File: config.mk
export PLATFORM = ihp-sg13g2
export DESIGN_NAME = project_shadow_register_file
export DESIGN_NICKNAME = d
export VERILOG_FILES = /design/src/rtl/project_shadow_register_file.sv
export SDC_FILE = /design/constraint.sdc
export NUM_CORES = 2
export LEC_CHECK = 0
export ABC_AREA = 1
export BUFFER_PORTS_ARGS = -buffer_cell sg13g2_buf_4
export CORE_UTILIZATION = 60
export DETAILED_ROUTE_END_ITERATION = 12
export HOLD_SLACK_MARGIN = 0.12
export PLACE_DENSITY = 0.88
export SYNTH_ARGS = -nofsm -noshare
export SYNTH_HDL_FRONTEND = slang
export SYNTH_SLANG_ARGS = --single-unit
File: constraint.sdc
create_clock -name i_clk -period 2 [get_ports i_clk]
set_clock_uncertainty 0.15 [all_clocks]
set_input_delay 0.6 -clock i_clk [delete_from_list [all_inputs] [get_ports i_clk]]
set_output_delay 0.6 -clock i_clk [all_outputs]
set_load 0.05 [all_outputs]
File: src/rtl/project_shadow_register_file.sv
// Double-buffered PWM configuration register file. Host writes go to a shadow bank,
// and each channel's active bank is reloaded atomically at its period end or on a forced update.
module project_shadow_register_file #(
    parameter int NUM_CHANNELS     = 3,
    parameter int REGS_PER_CHANNEL = 16,
    parameter int DATA_WIDTH       = 8,
    parameter int ADDRESS_WIDTH    = 6
) (
    input  logic                                                i_clk,
    input  logic                                                i_reset,
    input  logic                                                i_write_en,
    input  logic                                                i_read_en,
    input  logic [ADDRESS_WIDTH-1:0]                            i_address,
    input  logic [DATA_WIDTH-1:0]                               i_data,
    output logic [DATA_WIDTH-1:0]                               o_data,
    output logic                                                o_read_valid,
    input  logic [NUM_CHANNELS-1:0]                             i_period_end,
    output logic [NUM_CHANNELS*REGS_PER_CHANNEL*DATA_WIDTH-1:0] o_active_regs,
    output logic [NUM_CHANNELS-1:0]                             o_update_pending,
    output logic                                                o_write_error
);

    localparam int NUM_REGS = NUM_CHANNELS * REGS_PER_CHANNEL;
    localparam logic [ADDRESS_WIDTH-1:0] ADDR_CTRL   = ADDRESS_WIDTH'(NUM_REGS);
    localparam logic [ADDRESS_WIDTH-1:0] ADDR_STATUS = ADDRESS_WIDTH'(NUM_REGS + 1);
    localparam logic [ADDRESS_WIDTH-1:0] ADDR_FORCE  = ADDRESS_WIDTH'(NUM_REGS + 2);

    logic [DATA_WIDTH-1:0]   shadow_q [NUM_REGS];
    logic [DATA_WIDTH-1:0]   shadow_d [NUM_REGS];
    logic [DATA_WIDTH-1:0]   active_q [NUM_REGS];
    logic [DATA_WIDTH-1:0]   active_d [NUM_REGS];
    logic [1:0]              ctrl_q, ctrl_d;
    logic [NUM_CHANNELS-1:0] pending_q, pending_d;
    logic [DATA_WIDTH-1:0]   rdata_q, rdata_d;
    logic                    rvalid_q, rvalid_d;
    logic                    werr_q, werr_d;

    logic                    hit_chan;
    logic                    wr_chan_ok;
    logic                    wr_ctrl;
    logic                    wr_force;
    logic [NUM_CHANNELS-1:0] xfer;
    logic [DATA_WIDTH-1:0]   rd_val;

    always_comb begin
        hit_chan   = (i_address < ADDR_CTRL);
        wr_chan_ok = i_write_en && hit_chan && !ctrl_q[0];
        wr_ctrl    = i_write_en && (i_address == ADDR_CTRL);
        wr_force   = i_write_en && (i_address == ADDR_FORCE);
        werr_d     = i_write_en && !(wr_chan_ok || wr_ctrl || wr_force);

        // Period end only reloads a channel with fresh shadow data; a forced update reloads unconditionally.
        xfer = (i_period_end & pending_q)
             | (wr_force ? i_data[NUM_CHANNELS-1:0] : '0);

        shadow_d  = shadow_q;
        active_d  = active_q;
        pending_d = pending_q;
        ctrl_d    = wr_ctrl ? i_data[1:0] : ctrl_q;

        for (int c = 0; c < NUM_CHANNELS; c++) begin
            if (xfer[c]) begin
                pending_d[c] = 1'b0;
                for (int r = 0; r < REGS_PER_CHANNEL; r++) begin
                    active_d[c*REGS_PER_CHANNEL + r] = shadow_q[c*REGS_PER_CHANNEL + r];
                end
            end
        end

        // A write after the transfer so a same-cycle write leaves the channel pending.
        for (int i = 0; i < NUM_REGS; i++) begin
            if (wr_chan_ok && (i_address == ADDRESS_WIDTH'(i))) begin
                shadow_d[i]                     = i_data;
                pending_d[i / REGS_PER_CHANNEL] = 1'b1;
            end
        end

        rd_val = '0;
        for (int i = 0; i < NUM_REGS; i++) begin
            if (i_address == ADDRESS_WIDTH'(i)) begin
                rd_val = ctrl_q[1] ? active_q[i] : shadow_q[i];
            end
        end
        if (i_address == ADDR_CTRL) begin
            rd_val = DATA_WIDTH'(ctrl_q);
        end
        if (i_address == ADDR_STATUS) begin
            rd_val = DATA_WIDTH'(pending_q);
        end

        rvalid_d = i_read_en;
        rdata_d  = i_read_en ? rd_val : rdata_q;
    end

    always_ff @(posedge i_clk) begin
        if (i_reset) begin
            shadow_q  <= '{default: '0};
            active_q  <= '{default: '0};
            ctrl_q    <= '0;
            pending_q <= '0;
            rdata_q   <= '0;
            rvalid_q  <= 1'b0;
            werr_q    <= 1'b0;
        end else begin
            shadow_q  <= shadow_d;
            active_q  <= active_d;
            ctrl_q    <= ctrl_d;
            pending_q <= pending_d;
            rdata_q   <= rdata_d;
            rvalid_q  <= rvalid_d;
            werr_q    <= werr_d;
        end
    end

    for (genvar g = 0; g < NUM_REGS; g++) begin : g_flat
        assign o_active_regs[g*DATA_WIDTH +: DATA_WIDTH] = active_q[g];
    end

    assign o_data           = rdata_q;
    assign o_read_valid     = rvalid_q;
    assign o_update_pending = pending_q;
    assign o_write_error    = werr_q;

endmodule

==> impl_metrics.yaml <==
yosys:
  synth_cell_type_count: 32
  synth_ff_type: "dfrbpq_1"
  synth-warning-count: 1
  ys_ff_latch: 783
  avgSynthCellArea_um2: 16.3
  syn_area_um2: 77000
  syn_inst: 4726
  ys_seq_area_share_pct: 49.8
power:
  p_comb_share_pct: 7.6
  power_frac_seq_pct: 55.8
  p_sw_mw: 7.64
  power_density_nw_per_um2: 400
  swShare_pct: 19.2
  clkPwrFrac_pct: 36.6
  ir_drop_mv: 13.4
  p_total_mw: 39.7
  p_int_mw: 32.1
  p_leak_nw: 2770
layout:
  drive_gt1_share_pct: 22.7
  seq_area_um2: 38400
  finalNonFillerCells: 6718
  multi_input_area_um2: 28700
  n_fill_cell: 4152
  antenna_cells: 0
  utilization_pct: 78.2
  final_nets: 6726
  syn_to_final_growth_pct: 29.1
  final_area_um2: 99400
floorplan:
  coreArea_um2: 127000
  ios: 418
  row_count: 94
  die_h_um: 393
  initial_core_util_pct: 60.6
  dieWidth_um: 393
  tapCellCount: 0
  die_area_um2: 155000
critical_path:
  crit_top_cell: "nor2_1"
  rrSetupSlack_ps: -100
  cp_cell_sequence: "buf_4, buf_1, inv_4, buf_1, nand2_2, nor2_2, buf_1, nand2_2, buf_2, nor2b_1, nor2_1, nand2_1, nor2_1, nand2_1, nor2_1, nand2_1, nor2_1, nor2_1"
  slowest_stage: "nor2_1"
  worstSetupPathType: "input port to flop"
  critPathRequiredTime_ps: 2110
  critPathLaunchType: "input port"
  critical_path.top_delay_family: "simple AND/OR/NAND/NOR gates"
  path_buf_inv: 6
  max_stage_delay_ps: 230
  worstPathArrival_ps: 2260
  crit_path_end_kind: "flop"
  critical_path.max_fanout: 5
clock_tree:
  cts_buffers: 115
  insertion_delay_ps: 380
  clk_pin_slew_ps: 30
  cts_root_buf: "buf_16"
  cts_tree: "done"
  htreeDepth: 4
  cts.path.max_buffers: 3
  cts.sinks: 783
sta:
  slew_headroom_pct: 78.8
  rsz0062_at_grt: "true"
  drv_fanout: 1
  finalSetupTns_ps: -2210
  timing.final.crit_share_pct: 107
  setup_violations: 59
  fin_ws_ps: -147
  final.min_clock_period_ps: 2150
  worst_pin_slew_ps: 530
  timing.final.hold_violations: 0
  whs_ps: 157
  drv_slew: 0
  fmax_mhz: 466
detailed_routing:
  drc: 0
  wl_per_cell_um: 43.2
  ant_nets: 0
  vias_per_cell: 7.23
  wirelength_um: 290000
  dr.pass1.iters: 6
  vias: 48600
  drtIter0Drc: 7562
place:
  placed_cells: 6572
  place_congestion: 0.788
  port_buffers: 417
  placed_cell_area_um2: 93200
  dp_slack_ps: -583
  dpl.hpwl_um: 210000
outcome:
  violations: "max-fanout violations, negative setup slack"
  status: "complete, but fails checks"
grt:
  antenna_found_initial: 0
  grt_max_degree: 17
  track_usage_pct: 23.5
  grt_pass1_vias: 44100
  grt-ovfl-total: 0
  grt_pass1_wl_um: 399000
flow_run:
  cap_violations: 0
worst_hold_path:
  hold_class: "flop to flop"
==> what timing repair did <==
action,CTS,global route
endpoints found under the hold margin,3,0
pin swaps,1,11
resized for setup,5,31
hold buffers,3,0
setup endpoints to repair,39,54
setup buffers,2,12
==> worst paths after layout <==
| check | start | endpoint | cells after the start |
|---|---|---|---|
| worst max-delay path | i_address[3] | o_data[1]$_SDFFE_PP0P_ | 18 |
| worst min-delay path | shadow_q[263]$_SDFFE_PP0P_ | o_active_regs[127]$_SDFFE_PP0P_ | 2 |
| worst max register to register | ctrl_q[1]$_SDFFE_PP0P_ | o_data[3]$_SDFFE_PP0P_ | 12 |
| worst min register to register | shadow_q[263]$_SDFFE_PP0P_ | o_active_regs[127]$_SDFFE_PP0P_ | 2 |
==> sequential cells by signal (all words and copies together), names as in the netlist <==
signal,count
o_active_regs,384
o_update_pending,3
o_data,8
ctrl_q,2
o_read_valid,1
shadow_q,384
o_write_error,1
==> layout by cell type, fill, tap and decap left out, types with 5 or more instances in the layout <==
| cell type | count |
|---|---|
| inv_4 | 13 |
| dfrbpq_1 | 783 |
| nand4_1 | 5 |
| buf_8 | 180 |
| buf_2 | 229 |
| and2_1 | 5 |
| nand2_1 | 585 |
| nor2_1 | 266 |
| nand2_2 | 57 |
| buf_4 | 500 |
| a22oi_1 | 69 |
| tiehi | 783 |
| buf_1 | 596 |
| buf_16 | 137 |
| a21oi_1 | 540 |
| nand3_1 | 51 |
| nor3_1 | 26 |
| inv_2 | 6 |
| inv_1 | 416 |
| a21oi_2 | 352 |
| nor4_1 | 9 |
| o21ai_1 | 986 |
| nor3_2 | 14 |
| nor2b_1 | 58 |
| nor2_2 | 35 |
==> cell usage after synthesis (all sizes together), types with 2 or more instances <==
| cell | instances | area [µm²] |
|---|---|---|
| and2 | 5 | 45.4 |
| a221oi | 2 | 29.0 |
| nor2b | 59 | 539 |
| a21oi | 892 | 9990 |
| nor3 | 40 | 443 |
| a22oi | 69 | 749 |
| nand3 | 51 | 463 |
| buf | 436 | 7540 |
| nand3b | 2 | 25.4 |
| nor4 | 9 | 98.0 |
| inv | 437 | 2500 |
| nor2 | 301 | 2290 |
| dfrbpq | 783 | 38400 |
| o21ai | 986 | 8940 |
| nand2b | 3 | 27.2 |
| nand2 | 642 | 4830 |
| and3 | 2 | 25.4 |
| nand4 | 5 | 54.4 |
==> kinds of logic after synthesis <==
family	count (synthesis)	share of synthesized area, %
AOI/OAI and AO/OA	1949	25.6
buffers and inverters	873	13.0
DFF	783	49.8
and+or+nand+nor	1120	11.5
other	1	0.00943
==> metal layers <==
metal | track usage, % | up-vias | part of all wire (%) | routed length, µm
Metal1 | - | 19700 | - | -
Metal2 | 51.1 | 22000 | 37 | 108000
Metal3 | 33.2 | 6013 | 38 | 110000
Metal4 | 10.4 | 952 | 21 | 60300
Metal5 | 1.98 | - | 4.1 | 11800
==> power groups by stage <==
stage	Sequential (mW)	Clock, mW	Combinational [mW]
finish	22.2	14.6	3.01
global route	22.2	14.8	3.11
CTS	22.1	14.3	2.85
detailed placement	22.3	0	2.77
global placement	22.3	0	2.70
floorplan	22.7	0	1.21
==> layout make-up <==
type | instances | share of cell area [%]
clock buffer | 129 | 5.89
clock inverter | 1 | 0.00548
inverter | 437 | 2.51
multi-input combinational | 3069 | 28.8
sequential | 783 | 38.6
tie | 783 | 5.72
timing repair buffer | 1516 | 18.4
==> worst register-to-register path, delay by kind of cell, from the launching register on <==
family | cells | stage delay [ps]
AOI/OAI and AO/OA | 2 | 160
buffers and inverters | 5 | 650
DFF | 1 | 200
and+or+nand+nor | 5 | 820
Note: power is estimated with default switching activity, not from simulation.
